File: src/rtl/cruise_alu_if.sv
// Operand/result bundle between the cruise-control FSM and its ALU.
// The master side drives the mode and the two speeds, and the slave side returns
// the registered flags and the result speed.
interface cruise_alu_if #(
    parameter int WIDTH = 8
);
    logic [1:0]       mode;
    logic [WIDTH-1:0] d_speed;
    logic [WIDTH-1:0] c_speed;
    logic             G;
    logic             EQ;
    logic             L;
    logic [WIDTH-1:0] out_speed;

    modport master (
        output mode, d_speed, c_speed,
        input  G, EQ, L, out_speed
    );

    modport slave (
        input  mode, d_speed, c_speed,
        output G, EQ, L, out_speed
    );
endinterface

File: src/rtl/cruise_alu.sv
// Registered compare/arithmetic unit for the cruise-control datapath.
// Each edge it registers the d_speed vs c_speed magnitude flags together with a
// new speed chosen by mode: pass-through, saturating add, saturating subtract,
// or a single step toward the set-point. The latency is one cycle, and the
// only state is the output registers.
module cruise_alu #(
    parameter int WIDTH = 8
) (
    input  logic         clock,
    input  logic         reset,
    cruise_alu_if.slave  bus
);
    localparam logic [1:0] MODE_CMP  = 2'b00;
    localparam logic [1:0] MODE_ADD  = 2'b01;
    localparam logic [1:0] MODE_SUB  = 2'b10;
    localparam logic [1:0] MODE_STEP = 2'b11;

    logic             w_gt;
    logic             w_eq;
    logic             w_lt;
    logic [WIDTH:0]   w_sum;
    logic [WIDTH-1:0] w_add;
    logic [WIDTH-1:0] w_sub;
    logic [WIDTH-1:0] w_step;
    logic [WIDTH-1:0] w_next;

    logic             r_g;
    logic             r_eq;
    logic             r_l;
    logic [WIDTH-1:0] r_out;

    // Unsigned magnitude compare. Exactly one of the three flags is true.
    assign w_gt = (bus.d_speed >  bus.c_speed);
    assign w_eq = (bus.d_speed == bus.c_speed);
    assign w_lt = (bus.d_speed <  bus.c_speed);

    // The add keeps the carry so an overflow clamps to all-ones instead of wrapping.
    assign w_sum = {1'b0, bus.c_speed} + {1'b0, bus.d_speed};
    assign w_add = w_sum[WIDTH] ? {WIDTH{1'b1}} : w_sum[WIDTH-1:0];

    // The subtract clamps to zero when the current speed exceeds the set-point.
    assign w_sub = w_lt ? {WIDTH{1'b0}} : (bus.d_speed - bus.c_speed);

    // The step moves only strictly toward d_speed, so it can never wrap at 0 or max.
    assign w_step = w_gt ? (bus.c_speed + WIDTH'(1)) :
                    w_lt ? (bus.c_speed - WIDTH'(1)) :
                           bus.c_speed;

    // Select the result for this edge from the mode.
    always_comb begin
        w_next = bus.c_speed;
        case (bus.mode)
            MODE_CMP:  w_next = bus.c_speed;
            MODE_ADD:  w_next = w_add;
            MODE_SUB:  w_next = w_sub;
            MODE_STEP: w_next = w_step;
            default:   w_next = bus.c_speed;
        endcase
    end

    // Flags and result load on the same edge. Reset clears them at once.
    always_ff @(posedge clock or posedge reset) begin
        if (reset) begin
            r_g   <= 1'b0;
            r_eq  <= 1'b0;
            r_l   <= 1'b0;
            r_out <= '0;
        end else begin
            r_g   <= w_gt;
            r_eq  <= w_eq;
            r_l   <= w_lt;
            r_out <= w_next;
        end
    end

    assign bus.G         = r_g;
    assign bus.EQ        = r_eq;
    assign bus.L         = r_l;
    assign bus.out_speed = r_out;
endmodule

File: src/flat_wrapper.sv
// flat-port wrapper written by rule: the top's interface ports become plain ports
module cruise_alu_flat 
#(
    parameter int WIDTH = 8
)
  (clock, reset, bus_mode, bus_d_speed, bus_c_speed, bus_G, bus_EQ, bus_L, bus_out_speed);
  cruise_alu_if #(.WIDTH(WIDTH)) bus_i ();
  input  logic clock;
  input  logic reset;
  input wire logic [$bits(bus_i.mode)-1:0] bus_mode;
  input wire logic [$bits(bus_i.d_speed)-1:0] bus_d_speed;
  input wire logic [$bits(bus_i.c_speed)-1:0] bus_c_speed;
  output wire logic [$bits(bus_i.G)-1:0] bus_G;
  output wire logic [$bits(bus_i.EQ)-1:0] bus_EQ;
  output wire logic [$bits(bus_i.L)-1:0] bus_L;
  output wire logic [$bits(bus_i.out_speed)-1:0] bus_out_speed;
  assign bus_i.mode = bus_mode;
  assign bus_i.d_speed = bus_d_speed;
  assign bus_i.c_speed = bus_c_speed;
  assign bus_G = bus_i.G;
  assign bus_EQ = bus_i.EQ;
  assign bus_L = bus_i.L;
  assign bus_out_speed = bus_i.out_speed;
  cruise_alu #(.WIDTH(WIDTH)) u_core (.clock(clock), .reset(reset), .bus(bus_i));
endmodule
File: config.mk
export PLATFORM = ihp-sg13g2
export DESIGN_NAME = cruise_alu_flat
export DESIGN_NICKNAME = d
export VERILOG_FILES = /design/src/rtl/cruise_alu_if.sv /design/src/rtl/cruise_alu.sv /design/src/flat_wrapper.sv
export SDC_FILE = /design/constraint.sdc
export NUM_CORES = 1
export LEC_CHECK = 0
export ABC_AREA = 1
export BUFFER_PORTS_ARGS = -buffer_cell sg13g2_buf_2
export CAP_MARGIN = 15
export CORE_UTILIZATION = 35
export CTS_CLUSTER_DIAMETER = 100
export DETAILED_ROUTE_END_ITERATION = 8
export GPL_ROUTABILITY_DRIVEN = 0
export GPL_TIMING_DRIVEN = 0
export SYNTH_ARGS = -nofsm -noshare
export SYNTH_HDL_FRONTEND = slang
export SYNTH_SLANG_ARGS = --single-unit
File: constraint.sdc
create_clock -name clock -period 2.23 [get_ports clock]
set_input_delay 0.1115 -clock clock [delete_from_list [all_inputs] [get_ports clock]]
set_output_delay 0.1115 -clock clock [all_outputs]
set_load 0.1 [all_outputs]
File: ihp-sg13g2_excerpts/config.mk
# From ihp-sg13g2/config.mk (excerpt)
# A value set with ?= is a default, which the design's own settings replace.
export DONT_USE_CELLS += \
sg13g2_lgcp_1 \
sg13g2_sighold \
sg13g2_slgcp_1 \
sg13g2_dfrbp_2
export IO_PLACER_V ?= Metal2
export IO_PLACER_H ?= Metal3
export CORE_MARGIN ?= 17.5
export PLACE_DENSITY ?= 0.65
export MIN_ROUTING_LAYER    ?= Metal2
export MAX_ROUTING_LAYER    ?= Metal5
File: ihp-sg13g2_excerpts/tech.lef
# From ihp-sg13g2/lef/sg13g2_tech.lef (excerpt)
LAYER Metal1
  TYPE ROUTING ;
  DIRECTION HORIZONTAL ;
  PITCH 0.42 ;
  WIDTH 0.16 ;
END Metal1
LAYER Metal2
  TYPE ROUTING ;
  DIRECTION VERTICAL ;
  PITCH 0.48 ;
  WIDTH 0.20 ;
END Metal2
LAYER Metal3
  TYPE ROUTING ;
  DIRECTION HORIZONTAL ;
  PITCH 0.42 ;
  WIDTH 0.20 ;
END Metal3
LAYER Metal4
  TYPE ROUTING ;
  DIRECTION VERTICAL ;
  PITCH 0.48 ;
  WIDTH 0.20 ;
END Metal4
LAYER Metal5
  TYPE ROUTING ;
  DIRECTION HORIZONTAL ;
  PITCH 0.42 ;
  WIDTH 0.20 ;
END Metal5
# From ihp-sg13g2/lef/sg13g2_stdcell.lef (excerpt)
SITE CoreSite
  CLASS CORE ;
  SIZE 0.48 BY 3.78 ;
END CoreSite
File: ihp-sg13g2_excerpts/setRC.tcl
# From ihp-sg13g2/setRC.tcl (excerpt)
# Resistance in kohm and capacitance in pF, per um of wire. Final timing uses extracted values instead.
set_layer_rc -layer Metal2 -resistance 2.53519E-03 -capacitance 1.69121E-04
set_layer_rc -layer Metal3 -resistance 1.54329E-03 -capacitance 1.82832E-04
set_layer_rc -layer Metal4 -resistance 6.31424E-04 -capacitance 1.66454E-04
set_layer_rc -layer Metal5 -resistance 6.84051E-04 -capacitance 8.57431E-05
set_wire_rc -signal -resistance 2.07259E-03 -capacitance 1.73072E-04
set_wire_rc -clock -resistance 2.48603E-03 -capacitance 1.44812E-04
File: ihp-sg13g2_excerpts/cells.lib
/* An excerpt, not the whole library; the values are those that the flow read. Cells: for some kinds
   of gate, the type with the most instances after synthesis of run 1. Some cells of the worst setup
   path after synthesis of run 1 are included. Delay tables are given for some arcs of that path.
   Where several tables fit an arc's edges, the slowest sets its delay; tables that set no delay on
   this path are left out. The other tables are samples, cut to their first index points. Other
   cells, attributes and tables are omitted. */
/* ihp-sg13g2/lib/sg13g2_stdcell_typ_1p20V_25C.lib */
library (sg13g2_stdcell_typ_1p20V_25C) {
  delay_model : table_lookup;
  capacitive_load_unit (1,pf);
  leakage_power_unit : "1pW";
  time_unit : "1ns";
  voltage_unit : "1V";
  input_threshold_pct_fall : 50;
  input_threshold_pct_rise : 50;
  nom_temperature : 25;
  nom_voltage : 1.2;
  output_threshold_pct_fall : 50;
  output_threshold_pct_rise : 50;
  slew_lower_threshold_pct_fall : 20;
  slew_lower_threshold_pct_rise : 20;
  slew_upper_threshold_pct_fall : 80;
  slew_upper_threshold_pct_rise : 80;
  operating_conditions (sg13g2_stdcell_typ_1p20V_25C) {
    process : 1;
    temperature : 25;
    voltage : 1.2;
  }
  power_lut_template (POWER_7x7ds1) {
    variable_1 : input_transition_time;
    variable_2 : total_output_net_capacitance;
  }
  lu_table_template (TIMING_DELAY_7x7ds1) {
    variable_1 : input_net_transition;
    variable_2 : total_output_net_capacitance;
  }
  cell (sg13g2_a21oi_1) {
    area : 9.072;
    cell_leakage_power : 114.477;
    pin (Y) {
      direction : "output";
      function : "!((A1*A2)+B1)";
    }
    pin (A1) {
      direction : "input";
      capacitance : 0.00301392;
      rise_capacitance : 0.00298592;
      fall_capacitance : 0.00304192;
    }
    pin (A2) {
      direction : "input";
      capacitance : 0.00304949;
      rise_capacitance : 0.00309582;
      fall_capacitance : 0.00300316;
    }
    pin (B1) {
      direction : "input";
      capacitance : 0.00287829;
      rise_capacitance : 0.0029488;
      fall_capacitance : 0.00280779;
    }
  }
  cell (sg13g2_inv_1) {
    area : 5.4432;
    cell_leakage_power : 63.0032;
    pin (Y) {
      direction : "output";
      function : "!(A)";
    }
    pin (A) {
      direction : "input";
      capacitance : 0.00286745;
      rise_capacitance : 0.0029192;
      fall_capacitance : 0.00281571;
    }
  }
  cell (sg13g2_nand2_1) {
    area : 7.2576;
    cell_leakage_power : 81.2456;
    pin (Y) {
      direction : "output";
      function : "!(A*B)";
      timing () {
        related_pin : "A";
        timing_sense : negative_unate;
        timing_type : combinational;
        cell_rise (TIMING_DELAY_7x7ds1) {
          index_1 ("0.0186, 0.0966, 0.174, 0.3294, 0.6408, 1.263, 2.5074");
          index_2 ("0.001, 0.0234, 0.039, 0.0648, 0.108, 0.18, 0.3");
          values ( \
            "0.022718, 0.0868603, 0.130096, 0.20142, 0.320847, 0.520133, 0.85146", \
            "0.0437056, 0.129513, 0.174291, 0.246105, 0.365471, 0.565524, 0.89649", \
            "0.0541793, 0.163308, 0.213434, 0.287968, 0.407899, 0.606988, 0.938816", \
            "0.0673349, 0.215685, 0.278617, 0.36541, 0.493274, 0.695091, 1.0268", \
            "0.0822709, 0.29173, 0.37664, 0.49014, 0.644312, 0.865312, 1.20561", \
            "0.0964593, 0.388683, 0.511224, 0.665425, 0.871485, 1.1448, 1.53076", \
            "0.10454, 0.507495, 0.681373, 0.905076, 1.19194, 1.56387, 2.05647" \
          );
        }
      }
      internal_power () {
        related_pin : "B";
        rise_power (POWER_7x7ds1) {
          index_1 ("0.0186, 0.0966");
          index_2 ("0.001, 0.0234, 0.039");
          values ( \
            "0.00191815, 0.00206323, 0.00203896", \
            "0.00176814, 0.00192937, 0.00193448" \
          );
        }
      }
    }
    pin (A) {
      direction : "input";
      capacitance : 0.00288593;
      rise_capacitance : 0.00292764;
      fall_capacitance : 0.00284422;
    }
    pin (B) {
      direction : "input";
      capacitance : 0.00297812;
      rise_capacitance : 0.00309603;
      fall_capacitance : 0.0028602;
    }
  }
  cell (sg13g2_nor2_1) {
    area : 7.2576;
    cell_leakage_power : 82.9235;
    pin (Y) {
      direction : "output";
      function : "!(A+B)";
    }
    pin (A) {
      direction : "input";
      capacitance : 0.00304068;
      rise_capacitance : 0.00301218;
      fall_capacitance : 0.00306918;
    }
    pin (B) {
      direction : "input";
      capacitance : 0.00291906;
      rise_capacitance : 0.00299277;
      fall_capacitance : 0.00284534;
    }
  }
  cell (sg13g2_xnor2_1) {
    area : 14.5152;
    cell_leakage_power : 194.767;
    pin (Y) {
      direction : "output";
      function : "!(A^B)";
      timing () {
        related_pin : "A";
        timing_sense : positive_unate;
        timing_type : combinational;
        when : "B";
        cell_fall (TIMING_DELAY_7x7ds1) {
          index_1 ("0.0186, 0.0966, 0.174, 0.3294, 0.6408, 1.263, 2.5074");
          index_2 ("0.001, 0.0234, 0.039, 0.0648, 0.108, 0.18, 0.3");
          values ( \
            "0.071193, 0.16795, 0.232227, 0.338121, 0.51493, 0.809684, 1.30039", \
            "0.106734, 0.203694, 0.26812, 0.374088, 0.551458, 0.84564, 1.33683", \
            "0.130174, 0.227612, 0.291968, 0.397946, 0.575111, 0.869976, 1.36067", \
            "0.163839, 0.262362, 0.326809, 0.43271, 0.609731, 0.904456, 1.39557", \
            "0.210486, 0.31224, 0.376005, 0.482153, 0.658833, 0.953468, 1.44452", \
            "0.269102, 0.378545, 0.442499, 0.54727, 0.723865, 1.01858, 1.50942", \
            "0.341313, 0.465667, 0.529794, 0.635591, 0.811128, 1.10565, 1.59615" \
          );
        }
      }
      internal_power () {
        related_pin : "B";
        rise_power (POWER_7x7ds1) {
          index_1 ("0.0186, 0.0966, 0.174");
          index_2 ("0.001, 0.0234");
          values ( \
            "0.00795466, 0.0079216", \
            "0.00761747, 0.00777512", \
            "0.00762305, 0.00778906" \
          );
        }
      }
    }
    pin (A) {
      direction : "input";
      capacitance : 0.00562179;
      rise_capacitance : 0.00565498;
      fall_capacitance : 0.0055886;
    }
    pin (B) {
      direction : "input";
      capacitance : 0.00508831;
      rise_capacitance : 0.00510961;
      fall_capacitance : 0.00506701;
    }
  }
}
; Word level (Yosys, flattened, before mapping)
; Index checks and enable logic that the tools add are counted.
[word_totals]
register_bits = 11
latchBits = 0
mem_bits_rw = 0
mem_bits_ro = 0
memories = 0
[classes]
addsub = 4
n_mul = 0
div_mod_pow = 0
n_lt_le_gt_ge = 2
eq_ne = 4
n_shift = 0
n_mux = 5
bitwise_logic = 0
reduce_logical = 1
[ops]
columns = cell, count
row1 = 8-bit two-way mux, 4
row2 = 8-bit case mux with 4 select lines, 1
row3 = 8-bit by 8-bit adder with 9-bit output, 1
row4 = 8-bit by 1-bit adder with 8-bit output (second input constant), 1
row5 = 8-bit == test, 1
row6 = 8-bit greater-than comparator, 1
row7 = 8-bit < comparator, 1
row8 = 8-bit by 1-bit subtractor with 8-bit output (second input constant), 1
row9 = 8-bit subtractor, 1
row10 = 2-bit == test (second input constant), 2
row11 = 2-bit by 1-bit == test with 1-bit output (second input constant), 1
row12 = 2-bit zero test, 1

; Logic depth before layout (Yosys ltp)
; Gate-level depths: netlist of run 1.
[logic_depth]
depth_word = 4
mapped_depth = 22
mapped_depth_nobuf = 22

; Worst setup path before layout of run 1
; OpenSTA, ideal clock, no wires.
[synth_path]
kind = input port to flip-flop
startpoint = input bus_c_speed[1]
endpoint = register u_core.r_out[7] (netlist: u_core.bus.out_speed[7])
setup_ns = 0.120
arrival_ns = 1.420
required_time_ns = 2.110
path_slack_ns = 0.690
cell_stages = 20
path_buffers = 0
path_cell_list = xnor2_1 > nand2_2 > nand3_1 > nand3_1 > nand2_2 > nand2_2 > nand2_2 > nand2_2 > nand2_2 > nand2_2 > nand2_2 > a21oi_2 > nand4_1 > nor2b_2 > nand3_1 > nand2_2 > nand2_2 > nand2_2 > nand3_1 > nand2_1
[synth_via]
elab_chain_cells = 4
[synth_rtl]
columns = item, line
row1 = start: declaration, flat_wrapper.sv:12  ; input wire logic [$bits(bus_i.c_speed)-1:0] bus_c_speed;
row2 = 8-bit < comparator (*), cruise_alu.sv:35  ; assign w_lt = (bus.d_speed < bus.c_speed);
row3 = named net u_core.w_lt, cruise_alu.sv:20  ; logic w_lt;
row4 = 8-bit two-way mux, cruise_alu.sv:46  ; w_lt ? (bus.c_speed - WIDTH'(1)) :
row5 = 8-bit two-way mux, cruise_alu.sv:45  ; assign w_step = w_gt ? (bus.c_speed + WIDTH'(1)) :
row6 = 8-bit case mux with 4 select lines (*), cruise_alu.sv:52  ; case (bus.mode)
row7 = named net u_core.w_next[7], cruise_alu.sv:25  ; logic [WIDTH-1:0] w_next;
row8 = end signal: assignment, cruise_alu.sv:72  ; r_out <= w_next;
row9 = end: declaration, cruise_alu.sv:30  ; logic [WIDTH-1:0] r_out;
; Mark *: on every way through the listed nets, which the timed path passes. The rest lies on a longest branch.

; Final worst setup path of run 1
[layout_path]
startpoint = input bus_c_speed[1]
endpoint = register u_core.r_out[5] (netlist: u_core.bus.out_speed[5])
[layout_via]
elab_chain_cells = 4
[layout_rtl]
columns = item, line
row1 = 8-bit by 1-bit subtractor with 8-bit output or 8-bit < comparator (tied branches), "cruise_alu.sv:46, cruise_alu.sv:35"
row2 = 8-bit two-way mux, cruise_alu.sv:46
row3 = 8-bit two-way mux, cruise_alu.sv:45
row4 = 8-bit case mux with 4 select lines (*), cruise_alu.sv:52
row5 = named net u_core.w_next[5], cruise_alu.sv:25
; Marks and branches as above.

; Cells and area after synthesis of run 1, for the excerpt's cell types
[synth_cell_usage]
columns = cell_type, count, area_um2
row1 = nand2_1, 32, 232.2
row2 = inv_1, 29, 157.9
row3 = nor2_1, 18, 130.6
row4 = xnor2_1, 13, 188.7
row5 = a21oi_1, 12, 108.9
row6 = other types (18), 73, 1211.9
row7 = total, 177, 2030.2

; Cell delays on the worst setup path before layout of run 1
; OpenSTA, ideal clock, no wires.
[synth_launch]
kind = input port to flip-flop
input_arrival_ns = 0.1115
[synth_path_arcs]
columns = cell_type, arc, edges, input_slew_ns, fanout, load_pF, cell_delay_ns
row1 = xnor2_1, A->Y, fall->fall, 0.0000, 4, 0.0162, 0.1284
row2 = nand2_2, A->Y, fall->rise, 0.1125, 3, 0.0090, 0.0574
row3 = nand3_1, A->Y, rise->fall, 0.0458, 2, 0.0056, 0.0814
row4 = nand3_1, A->Y, fall->rise, 0.0742, 2, 0.0088, 0.0695
row5 = nand2_2, A->Y, rise->fall, 0.0598, 2, 0.0106, 0.0621
row6 = nand2_2, A->Y, fall->rise, 0.0503, 1, 0.0057, 0.0358
row7 = nand2_2, A->Y, rise->fall, 0.0330, 2, 0.0106, 0.0535
row8 = nand2_2, A->Y, fall->rise, 0.0458, 1, 0.0057, 0.0346
row9 = nand2_2, A->Y, rise->fall, 0.0323, 2, 0.0106, 0.0532
row10 = nand2_2, A->Y, fall->rise, 0.0457, 1, 0.0057, 0.0345
row11 = nand2_2, A->Y, rise->fall, 0.0305, 2, 0.0088, 0.0486
row12 = a21oi_2, A1->Y, fall->rise, 0.0405, 5, 0.0188, 0.1033
row13 = nand4_1, A->Y, rise->fall, 0.1037, 2, 0.0084, 0.1466
row14 = nor2b_2, A->Y, fall->rise, 0.1367, 3, 0.0088, 0.0846
row15 = nand3_1, A->Y, rise->fall, 0.0734, 1, 0.0055, 0.0908
row16 = nand2_2, A->Y, fall->rise, 0.0780, 4, 0.0145, 0.0595
row17 = nand2_2, A->Y, rise->fall, 0.0528, 1, 0.0055, 0.0477
row18 = nand2_2, A->Y, fall->rise, 0.0393, 1, 0.0029, 0.0284
row19 = nand3_1, A->Y, rise->fall, 0.0203, 1, 0.0028, 0.0557
row20 = nand2_1, A->Y, fall->rise, 0.0524, 1, 0.0014, 0.0332
[synth_path_end]
arrival_ns = 1.4203
required_time_ns = 2.1098
path_slack_ns = 0.6895

==> PnR_summary.wiki, run 1 <==
{| class="wikitable"
! Metric !! Value
|-
| Post-detailed-placement half-perimeter wirelength || 3330 um
|-
| Worst slew margin relative to its limit || between 80% and 90%
|-
| Placed Instances || 208
|-
| Maximum capacitance violations || 0
|-
| Cell types with the highest counts after synthesis || sg13g2_nand2_1 (32), sg13g2_inv_1 (29), sg13g2_nor2_1 (18), sg13g2_xnor2_1 (13), sg13g2_a21oi_1 (12)
|-
| Outcome || complete, no violations
|-
| Fraction of final layout cells sized beyond drive strength 1 || 23.1%
|-
| Nets || 233
|-
| Unrepaired setup endpoints after global routing || false
|-
| Portion of the post-synthesis area used by sequential elements || approximately a quarter
|-
| Top area cells in the synthesized netlist || sg13g2_dfrbpq_1 (27%), sg13g2_nand2_1 (11%), sg13g2_xnor2_1 (9.3%)
|-
| Die outline area || around 12000 um^2
|-
| Number of setup buffers added after CTS || 0
|-
| Worst slack at placement || 0.243 ns
|-
| Non-filler instance count after layout || 212
|-
| Post-Synthesis Mean Instance Area || 11.5 um^2
|-
| Number of fill cells || about 360
|-
| WP data required || ~2.3 ns
|-
| Final Total Pwr || 601 uW
|-
| Longest Clk Path Bufs || 2
|-
| Setup violation total in the final timing report || 0
|-
| Cells after Synth || 177
|-
| Worst Path Class, Setup || input port to flop
|-
| Number of global-route vias before repair || roughly 1100
|-
| Row cnt || 19
|-
| Drt wl/cell || 18.6 um
|-
| Clock H-tree levels || 1
|-
| Effective utilization at floorplan || approximately 37%
|-
| Total overflow reported by the global router || 0
|-
| Wire length of the first global-routing pass || 6260 um
|-
| 1st-pass router iterations || 4
|-
| Net Count, Synth || 197
|-
| Crit path time final || 1.79 ns
|-
| Biggest area consumer among synthesized cells || sg13g2_dfrbpq_1
|-
| Worst hold-check path type || input port to flop
|-
| Cell area after placement || 2310 um^2
|-
| Area used by multi-input combinational logic || 1300 um^2
|-
| Overall routing resource usage || 4.37%
|-
| Clock transition at the registers of the reported paths || 0.04 ns
|-
| Category of cells accounting for the largest share of critical-path delay || compound AO/OA/AOI/OAI gates
|-
| Maximum achievable frequency || 0.558 GHz
|-
| Endpoint class of the critical path || flop
|-
| Worst Path Arrival || 1.83 ns
|-
| Total vias in the final route || 1118
|-
| Worst Tran Pin Value || 0.372 ns
|-
| Pins over their fanout limit || 0
|-
| Maximum fanout encountered on the critical timing path || 4
|-
| Number of primary I/O pins || 31
|-
| Number of buffers created by CTS || 3
|-
| Yosys warns || 1
|-
| Worst-path cell chain || buf_2 -> xnor2_1 -> nor2_1 -> a21oi_1 -> a21oi_1 -> nand2_1 -> nand2_1 -> o21ai_1 -> a21oi_1 -> inv_1 -> a21oi_1 -> nand2b_1 -> nand2_1 -> inv_1 -> a21oi_1 -> a221oi_1 -> o21ai_1
|-
| Synth top area share || 26.5%
|-
| DRC violations left || 0
|-
| # hold bufs at CTS || 0
|-
| Area used by sequential logic in the layout || 539 um^2
|-
| Static leakage || 201 nW
|-
| Leading cell type by number of instances after synthesis || sg13g2_nand2_1
|-
| Maximum number of pins on one net before global-route repair || 9
|-
| Worst Slack Setup Final || 0.438 ns
|-
| Initial antenna violation count || 0
|-
| Synth unique cells || 23
|-
| Fin. max-slew vios || 0
|-
| Worst slack on hold paths || 0.178 ns
|-
| CTS tree || done
|-
| Largest stage delay on the critical path || 0.19 ns
|-
| Number of gates resized after CTS || 0
|-
| Post-synthesis instance area || 2030 um^2
|-
| Proportion of total power due to net switching || 32.8%
|-
| Final TNS setup || 0 ns
|-
| Post-layout util || 43.3%
|-
| Hold wc startpoint || bus_c_speed[1]
|-
| Proportion of power drawn by flip-flops and latches || between 40 and 50%
|-
| PD cells || ~250 nW/um^2
|-
| Internal Pwr Total || 403 uW
|-
| Kind of start point of the critical path || input port
|-
| Share of total power in the clock network || 14.4%
|-
| Sum of buffers and inverters on the critical path || 3
|-
| Per-cell via count in the routed design || 5.27
|-
| Register bit total from synthesis || 11
|-
| Switching pwr || 197 uW
|-
| Antenna-violating nets left || 0
|-
| Total wire length || about 3900 um
|-
| Vertical die dimension || 111 um
|-
| Core outline area || approximately 5400 um^2
|-
| Combinational power share || between 30% and 40%
|-
| Worst Hold End || u_core.bus.out_speed[1]
|-
| Iteration-0 DRC count of the detailed router || 64
|-
| Metal4 Wirelength || approximately 73 um
|-
| WL Metal2 || 2170 um
|-
| Number of hold violations in the final report || 0
|-
| Worst IR Drop VDD || about 1.8 mV
|-
| Primary flip-flop cell chosen by synthesis mapping || sg13g2_dfrbpq_1
|-
| Metal3 routed WL || 1700 um
|-
| Count of antenna diodes in the layout || 0
|-
| Final non-filler cell area || between 2000 and 2500 um^2
|-
| Total number of clock tree sinks || 11
|-
| Cell with the biggest individual delay on the critical path || sg13g2_xnor2_1
|-
| Tap cell count || 0
|-
| Buffers added on ports || 29
|-
| Layout overhead on the synthesized area || 16.1%
|-
| Hold Path Depth || 3
|-
| Cell at the root of the clock tree || sg13g2_buf_4
|-
| Most used cell, CP || sg13g2_a21oi_1
|-
| Die boundary width || roughly 110 um
|-
| Post-route fraction of the period consumed by the critical path || between 80% and 90%
|}
==> worst max-delay path by stage <==
| stage | slack, ns | start | endpoint | cells after the start |
|---|---|---|---|---|
| after floorplan | 0.69 | bus_c_speed[1] | u_core.bus.out_speed[7] | 20 |
| after CTS | 0.42 | bus_c_speed[1] | u_core.bus.out_speed[4] | 17 |
| after global routing | 0.22 | bus_c_speed[1] | u_core.bus.out_speed[4] | 17 |
| final | 0.44 | bus_c_speed[1] | u_core.bus.out_speed[5] | 17 |
| after detailed placement | 0.24 | bus_c_speed[1] | u_core.bus.out_speed[4] | 17 |
| after global placement | 0.25 | bus_c_speed[1] | u_core.bus.out_speed[5] | 17 |
==> state kept, by name, indices dropped and copies added (netlist names) <==
register / count
u_core.bus.out_speed: 8
u_core.bus.EQ: 1
u_core.bus.G: 1
u_core.bus.L: 1
==> layout by cell type (no fill, tap or decap), drive strengths merged <==
cell type  Yosys  final
nand2         43     43
buf            1     35
inv           30     31
nor2          19     19
xnor2         13     13
a21oi         13     13
dfrbpq        11     11
nand3         10     10
o21ai         10     10
nand2b         5      5
nand4          4      4
a221oi         4      4
xor2           3      3
nor4           3      3
a22oi          3      3
nor2b          3      3
nor3           1      1
a21o           1      1
==> power groups by stage <==
stage / registers, mW / clock network, mW / logic, mW
floorplan: 0.371 / 0 / 0.0917
global placement: 0.295 / 0 / 0.221
detailed placement: 0.295 / 0 / 0.223
CTS: 0.292 / 0.0896 / 0.223
global route: 0.293 / 0.0938 / 0.241
finish: 0.292 / 0.0867 / 0.222
==> cell type report <==
| cell class | instances | share of cell area (%) |
|---|---|---|
| multi-input combinational | 135 | 55.3 |
| sequential | 11 | 22.9 |
| timing repair buffer | 31 | 11.8 |
| inverter | 30 | 7.01 |
| clock buffer | 3 | 1.85 |
| buffer | 1 | 1.00 |
| clock inverter | 1 | 0.231 |
==> per-layer routing <==
metal	share of wire [%]	vias up	global-route usage, %
Metal3	43	12	6.84
Metal4	1.9	0	0
Metal1	-	653	-
Metal2	55	453	11.2
Metal5	0	-	0
==> tightest hold or removal path, cell delays in order <==
cell	delay [ns]
sg13g2_buf_2	0.07
sg13g2_nand2_1	0.05
sg13g2_nand4_1	0.04
==> cells by family (layout without fill, tap and decap cells) <==
group | after synthesis | in the layout | synth area share [%]
DFF | 11 | 11 | 26.5
xor gates and xnor gates | 16 | 16 | 11.4
buffers and inverters | 31 | 66 | 9.29
AOI/OAI and AO/OA | 31 | 31 | 15.6
and+or+nand+nor | 88 | 88 | 37.1
Note: power is estimated with default switching activity, not from simulation.
==> run 2, diff against run 1 <==
==> constraint.sdc (replaced) <==
create_clock -name clock -period 1.9 [get_ports clock]
set_input_delay 0.095 -clock clock [delete_from_list [all_inputs] [get_ports clock]]
set_output_delay 0.095 -clock clock [all_outputs]
set_load 0.1 [all_outputs]
==> PnR_summary.wiki, run 2 (synthesis results as in run 1) <==
{| class="wikitable"
! Metric !! Value
|-
| Outcome || complete, no violations
|-
| Drt wl/cell || ~19 um
|-
| Number of buffers created by CTS || 3
|-
| Nets || roughly 240
|-
| PD cells || 298 nW/um^2
|-
| Row cnt || 19
|-
| Non-filler instance count after layout || roughly 220
|-
| Iteration-0 DRC count of the detailed router || 54
|-
| Worst Hold End || u_core.bus.out_speed[1]
|-
| Static leakage || between 150 and 200 nW
|-
| Pins over their fanout limit || 0
|-
| Die boundary width || 111 um
|-
| Vertical die dimension || between 100 and 150 um
|-
| WP data required || 1.95 ns
|-
| Number of global-route vias before repair || roughly 1100
|-
| Cell at the root of the clock tree || sg13g2_buf_4
|-
| DRC violations left || 0
|-
| Maximum number of pins on one net before global-route repair || 9
|-
| Endpoint class of the critical path || flop
|-
| Overall routing resource usage || 4.37%
|-
| CTS tree || done
|-
| Final TNS setup || 0 ns
|-
| 1st-pass router iterations || 4
|-
| Clock H-tree levels || 1
|-
| Total wire length || 4010 um
|-
| Clock transition at the registers of the reported paths || 0.04 ns
|-
| Number of hold violations in the final report || 0
|-
| Commonest cells after routing, fill and taps aside || sg13g2_nand2_1 (32), sg13g2_buf_2 (30), sg13g2_inv_1 (29)
|-
| Hold wc startpoint || bus_c_speed[1]
|-
| Per-cell via count in the routed design || 5.26
|-
| Unrepaired setup endpoints after global routing || false
|-
| WL Metal2 || 2210 um
|-
| Tap cell count || 0
|-
| Total vias in the final route || 1131
|-
| # hold bufs at CTS || 0
|-
| Total number of clock tree sinks || 11
|-
| Wire length of the first global-routing pass || 6260 um
|-
| Fin. max-slew vios || 0
|-
| Die outline area || about 12000 um^2
|-
| Area used by sequential logic in the layout || 539 um^2
|-
| Post-detailed-placement half-perimeter wirelength || 3330 um
|-
| Fraction of final layout cells sized beyond drive strength 1 || 23.7%
|-
| Antenna-violating nets left || 0
|-
| Setup violation total in the final timing report || 0
|-
| Worst hold-check path type || input port to flop
|-
| Kind of start point of the critical path || input port
|-
| Placed Instances || 208
|-
| Worst Tran Pin Value || between 0.3 and 0.4 ns
|-
| Number of fill cells || 362
|-
| Maximum capacitance violations || 0
|-
| Worst slack on hold paths || between 0.15 and 0.2 ns
|-
| Area used by multi-input combinational logic || between 1000 and 1500 um^2
|-
| Buffers added on ports || 29
|-
| Longest Clk Path Bufs || 2
|-
| Maximum achievable frequency || 0.589 GHz
|-
| Initial antenna violation count || 0
|-
| Count of antenna diodes in the layout || 0
|-
| Number of primary I/O pins || 31
|-
| Worst IR Drop VDD || approximately 2.1 mV
|-
| Hold Path Depth || 3
|-
| Crit path time final || between 1.5 and 2 ns
|-
| Effective utilization at floorplan || between 30 and 40%
|-
| Metal4 Wirelength || 49 um
|-
| Layout overhead on the synthesized area || 17.3%
|-
| Core outline area || 5450 um^2
|-
| Post-route fraction of the period consumed by the critical path || 89.4%
|-
| Worst Path Class, Setup || input port to flop
|-
| Most common cell after layout, fill and taps aside || sg13g2_nand2_1
|-
| Worst Path Arrival || 1.75 ns
|-
| Worst slew margin relative to its limit || 84.7%
|-
| Total overflow reported by the global router || 0
|-
| Number of flip-flops in the largest register || 8
|-
| Metal3 routed WL || 1750 um
|-
| Maximum fanout encountered on the critical timing path || 4
|}
## run 2: cell count changes in the layout (fill, tap and decap cells not counted), sizes merged
cell | before | now
buf | 35 | 38
## run 2: final cells by class
cell class	instances	share of cell area (%)
inverter	30	7.01
sequential	11	22.6
timing repair buffer	34	12.6
multi-input combinational	135	54.7
clock inverter	1	0.228
clock buffer	3	1.83
buffer	1	0.990
## run 2: what timing repair did
item / CTS / global route
resized for setup: 0 / 2
endpoints found under the setup margin: 0 / 5
setup buffers: 0 / 3
## run 2: layer usage
| metal | up-vias | share of wire, % | GRT usage (%) |
|---|---|---|---|
| Metal1 | 657 | - | - |
| Metal2 | 465 | 55 | 11.2 |
| Metal3 | 9 | 44 | 6.84 |
| Metal4 | 0 | 1.2 | 0 |
| Metal5 | - | 0 | 0 |
## run 2: worst max path at each step
stage                                          to  depth (start not counted)  slack (ns)           start
after floorplan           u_core.bus.out_speed[7]                         20        0.38  bus_c_speed[1]
after global placement    u_core.bus.out_speed[5]                         17       -0.06  bus_c_speed[1]
after CTS                 u_core.bus.out_speed[4]                         17        0.10  bus_c_speed[1]
final                     u_core.bus.out_speed[7]                         22        0.20  bus_d_speed[1]
after detailed placement  u_core.bus.out_speed[4]                         17       -0.07  bus_c_speed[1]
after global routing      u_core.bus.out_speed[7]                         22        0.03  bus_c_speed[1]
## run 2: stage by stage
| stage | total power [mW] | utilization, % | cell area, um^2 | worst slack [ns] |
|---|---|---|---|---|
| floorplan | 0.543 | - | 2030 | 0.376 |
| global placement | 0.605 | 42.1 | 2290 | -0.0638 |
| detailed placement | 0.608 | 42.4 | 2310 | -0.0709 |
| CTS | 0.711 | 43.3 | 2360 | 0.104 |
| global route | 0.740 | 43.7 | 2380 | 0.0276 |
| finish | 0.709 | 43.7 | 2380 | 0.201 |
## run 2: where the power goes
| part | switching (mW) | internal (mW) |
|---|---|---|
| combinational | 0.188 | 0.0761 |
| sequential | 0.00317 | 0.340 |
| clock | 0.0422 | 0.0594 |
| total | 0.233 | 0.475 |
## run 2: worst max-delay path, stage by stage
cell	delay, ns
sg13g2_buf_2	0.07
sg13g2_xnor2_1	0.13
sg13g2_buf_1	0.11
sg13g2_nand2_2	0.04
sg13g2_nand3_1	0.09
sg13g2_nand3_1	0.08
sg13g2_nand2_2	0.07
sg13g2_nand2_2	0.04
sg13g2_nand2_2	0.06
sg13g2_nand2_2	0.04
sg13g2_nand2_2	0.06
sg13g2_nand2_2	0.04
sg13g2_nand2_2	0.05
sg13g2_a21oi_2	0.12
sg13g2_nand4_1	0.18
sg13g2_nor2b_2	0.10
sg13g2_nand3_1	0.10
sg13g2_nand2_2	0.07
sg13g2_nand2_2	0.05
sg13g2_nand2_2	0.03
sg13g2_nand3_1	0.07
sg13g2_nand2_1	0.04
==> run 3, diff against run 2 <==
==> constraint.sdc (replaced) <==
create_clock -name clock -period 1.6 [get_ports clock]
set_input_delay 0.08 -clock clock [delete_from_list [all_inputs] [get_ports clock]]
set_output_delay 0.08 -clock clock [all_outputs]
set_load 0.1 [all_outputs]
==> PnR_summary.wiki, run 3 (synthesis results as in run 1) <==
{| class="wikitable"
! Metric !! Value
|-
| Worst Path Class, Setup || input port to flop
|-
| Number of primary I/O pins || 31
|-
| Fin. max-slew vios || 0
|-
| Count of antenna diodes in the layout || 0
|-
| Unrepaired setup endpoints after global routing || true
|-
| Total number of clock tree sinks || 11
|-
| Antenna-violating nets left || 0
|-
| Die outline area || 12400 um^2
|-
| Vertical die dimension || ~110 um
|-
| Commonest cells after routing, fill and taps aside || sg13g2_nand2_1 (30), sg13g2_inv_1 (29), sg13g2_buf_2 (28)
|-
| Clock H-tree levels || 1
|-
| 1st-pass router iterations || 4
|-
| Cell at the root of the clock tree || sg13g2_buf_4
|-
| Initial antenna violation count || 0
|-
| DRC violations left || 0
|-
| Post-layout util || 48.6%
|-
| Static leakage || 187 nW
|-
| Worst hold-check path type || input port to flop
|-
| Worst Tran Pin Value || 0.393 ns
|-
| Post-route fraction of the period consumed by the critical path || 99.2%
|-
| Maximum achievable frequency || approximately 0.63 GHz
|-
| Number of flip-flops in the largest register || 8
|-
| Metal3 routed WL || 1870 um
|-
| WP data required || 1.65 ns
|-
| Longest Clk Path Bufs || 2
|-
| Iteration-0 DRC count of the detailed router || 106
|-
| Maximum capacitance violations || 0
|-
| Pins over their fanout limit || 0
|-
| Drt wl/cell || 18.7 um
|-
| Final non-filler cell area || approximately 2600 um^2
|-
| Core outline area || about 5400 um^2
|-
| Hold wc startpoint || bus_c_speed[1]
|-
| Setup violation total in the final timing report || 0
|-
| Most common cell after layout, fill and taps aside || sg13g2_nand2_1
|-
| # hold bufs at CTS || 0
|-
| Worst Path Arrival || 1.63 ns
|-
| Total overflow reported by the global router || 0
|-
| Number of global-route vias before repair || between 1000 and 1500
|-
| Buffers added on ports || 29
|-
| Endpoint class of the critical path || flop
|-
| Maximum number of pins on one net before global-route repair || 9
|-
| Top sig layer || Metal4
|-
| Number of hold violations in the final report || 0
|-
| Cell area after placement || 2310 um^2
|-
| PD cells || 330 nW/um^2
|-
| Kind of start point of the critical path || input port
|-
| Nets || roughly 260
|-
| Number of fill cells || 351
|-
| Fraction of final layout cells sized beyond drive strength 1 || 24.2%
|-
| CTS tree || done
|-
| Crit path time final || 1.59 ns
|-
| Layout overhead on the synthesized area || 30.3%
|-
| Maximum fanout encountered on the critical timing path || 8
|-
| Per-cell via count in the routed design || 5.44
|-
| Row cnt || 19
|-
| WL Metal2 || 2350 um
|-
| Worst Hold End || u_core.bus.out_speed[1]
|-
| Number of buffers created by CTS || 3
|-
| Wire length of the first global-routing pass || 6780 um
|-
| Post-detailed-placement half-perimeter wirelength || 3330 um
|-
| Die boundary width || approximately 110 um
|-
| Total vias in the final route || 1285
|-
| Metal4 Wirelength || 184 um
|-
| Worst slew margin relative to its limit || ~84%
|-
| Clock transition at the registers of the reported paths || 0.04 ns
|-
| Hold Path Depth || 3
|-
| Overall routing resource usage || 4.73%
|-
| Outcome || complete, no violations
|-
| Total wire length || 4400 um
|-
| Worst IR Drop VDD || 2.24 mV
|-
| Effective utilization at floorplan || between 30% and 40%
|-
| Tap cell count || 0
|}
[run 3: changes by cell type in the layout (fill, tap and decap cells not counted)]
cell / previous run / this run
sg13g2_buf_1: 4 / 23
sg13g2_buf_16: 0 / 2
sg13g2_buf_2: 30 / 28
sg13g2_buf_4: 3 / 4
sg13g2_buf_8: 1 / 2
sg13g2_nand2_1: 32 / 30
sg13g2_nand2_2: 11 / 13
sg13g2_nor2_1: 18 / 16
sg13g2_nor2_2: 1 / 3
[run 3: area by class of cell]
type,count,area (um^2),area share [%]
Multi-Input combinational cell,135,1320,49.8
Timing Repair Buffer,55,550,20.8
Sequential cell,11,539,20.4
Inverter,30,167,6.31
Clock buffer,3,43.5,1.65
Buffer,1,23.6,0.892
Clock inverter,1,5.44,0.206
[run 3: repair_timing]
action,CTS,global route
setup buffers,21,5
gates resized for setup,5,7
pin swaps,5,7
setup endpoints to repair,8,8
[run 3: how the worst max path moves through the flow]
stage / start / end / slack [ns]
2_1_floorplan: bus_c_speed[1] / u_core.bus.out_speed[7] / 0.09
3_3_place_gp: bus_c_speed[1] / u_core.bus.out_speed[5] / -0.35
3_5_place_dp: bus_c_speed[1] / u_core.bus.out_speed[4] / -0.36
4_1_cts: bus_c_speed[0] / u_core.bus.out_speed[7] / 0.0005
5_1_grt: bus_c_speed[1] / u_core.bus.out_speed[7] / -0.14
6_report: bus_c_speed[0] / u_core.bus.out_speed[7] / 0.01
[run 3: through the flow]
stage / hold slack (ns) / TNS, ns / worst slack [ns] / power, mW / cells
final: 0.115 / 0 / 0.0131 / 0.874 / 236
after global routing: 0.117 / -0.637 / -0.144 / 0.913 / 236
after CTS: 0.113 / 0 / 0.000484 / 0.867 / 233
after detailed placement: 0.313 / -2.27 / -0.356 / 0.722 / 208
after global placement: 0.312 / -2.09 / -0.349 / 0.718 / 206
after floorplan: 0.218 / 0 / 0.0910 / 0.645 / 177
[run 3: worst max-delay path, stage by stage]
cell,delay [ns]
sg13g2_buf_8,0.05
sg13g2_buf_4,0.10
sg13g2_nand2b_1,0.09
sg13g2_nand2_2,0.05
sg13g2_nand3_1,0.09
sg13g2_nand3_1,0.08
sg13g2_nand2_2,0.06
sg13g2_nand2_2,0.04
sg13g2_nand2_2,0.05
sg13g2_nand2_2,0.04
sg13g2_nand2_2,0.07
sg13g2_nand2_2,0.05
sg13g2_nand2_2,0.06
sg13g2_a21oi_2,0.10
sg13g2_nand4_1,0.16
sg13g2_nor2b_2,0.10
sg13g2_nand3_1,0.10
sg13g2_nand2_2,0.08
sg13g2_nand2_2,0.05
sg13g2_nand2_2,0.03
sg13g2_nand3_1,0.07
sg13g2_nand2_1,0.04
[run 3: report_power, final]
part / internal, mW / total [mW] / switching (mW)
sequential: 0.404 / 0.407 / 0.00383
clock: 0.0705 / 0.121 / 0.0502
combinational: 0.113 / 0.346 / 0.233
[run 3: layer usage]
layer   global-route usage, %  up-vias
Metal5                      0        -
Metal4                      0        0
Metal3                   6.98       38
Metal2                   12.7      542
Metal1                      -      705
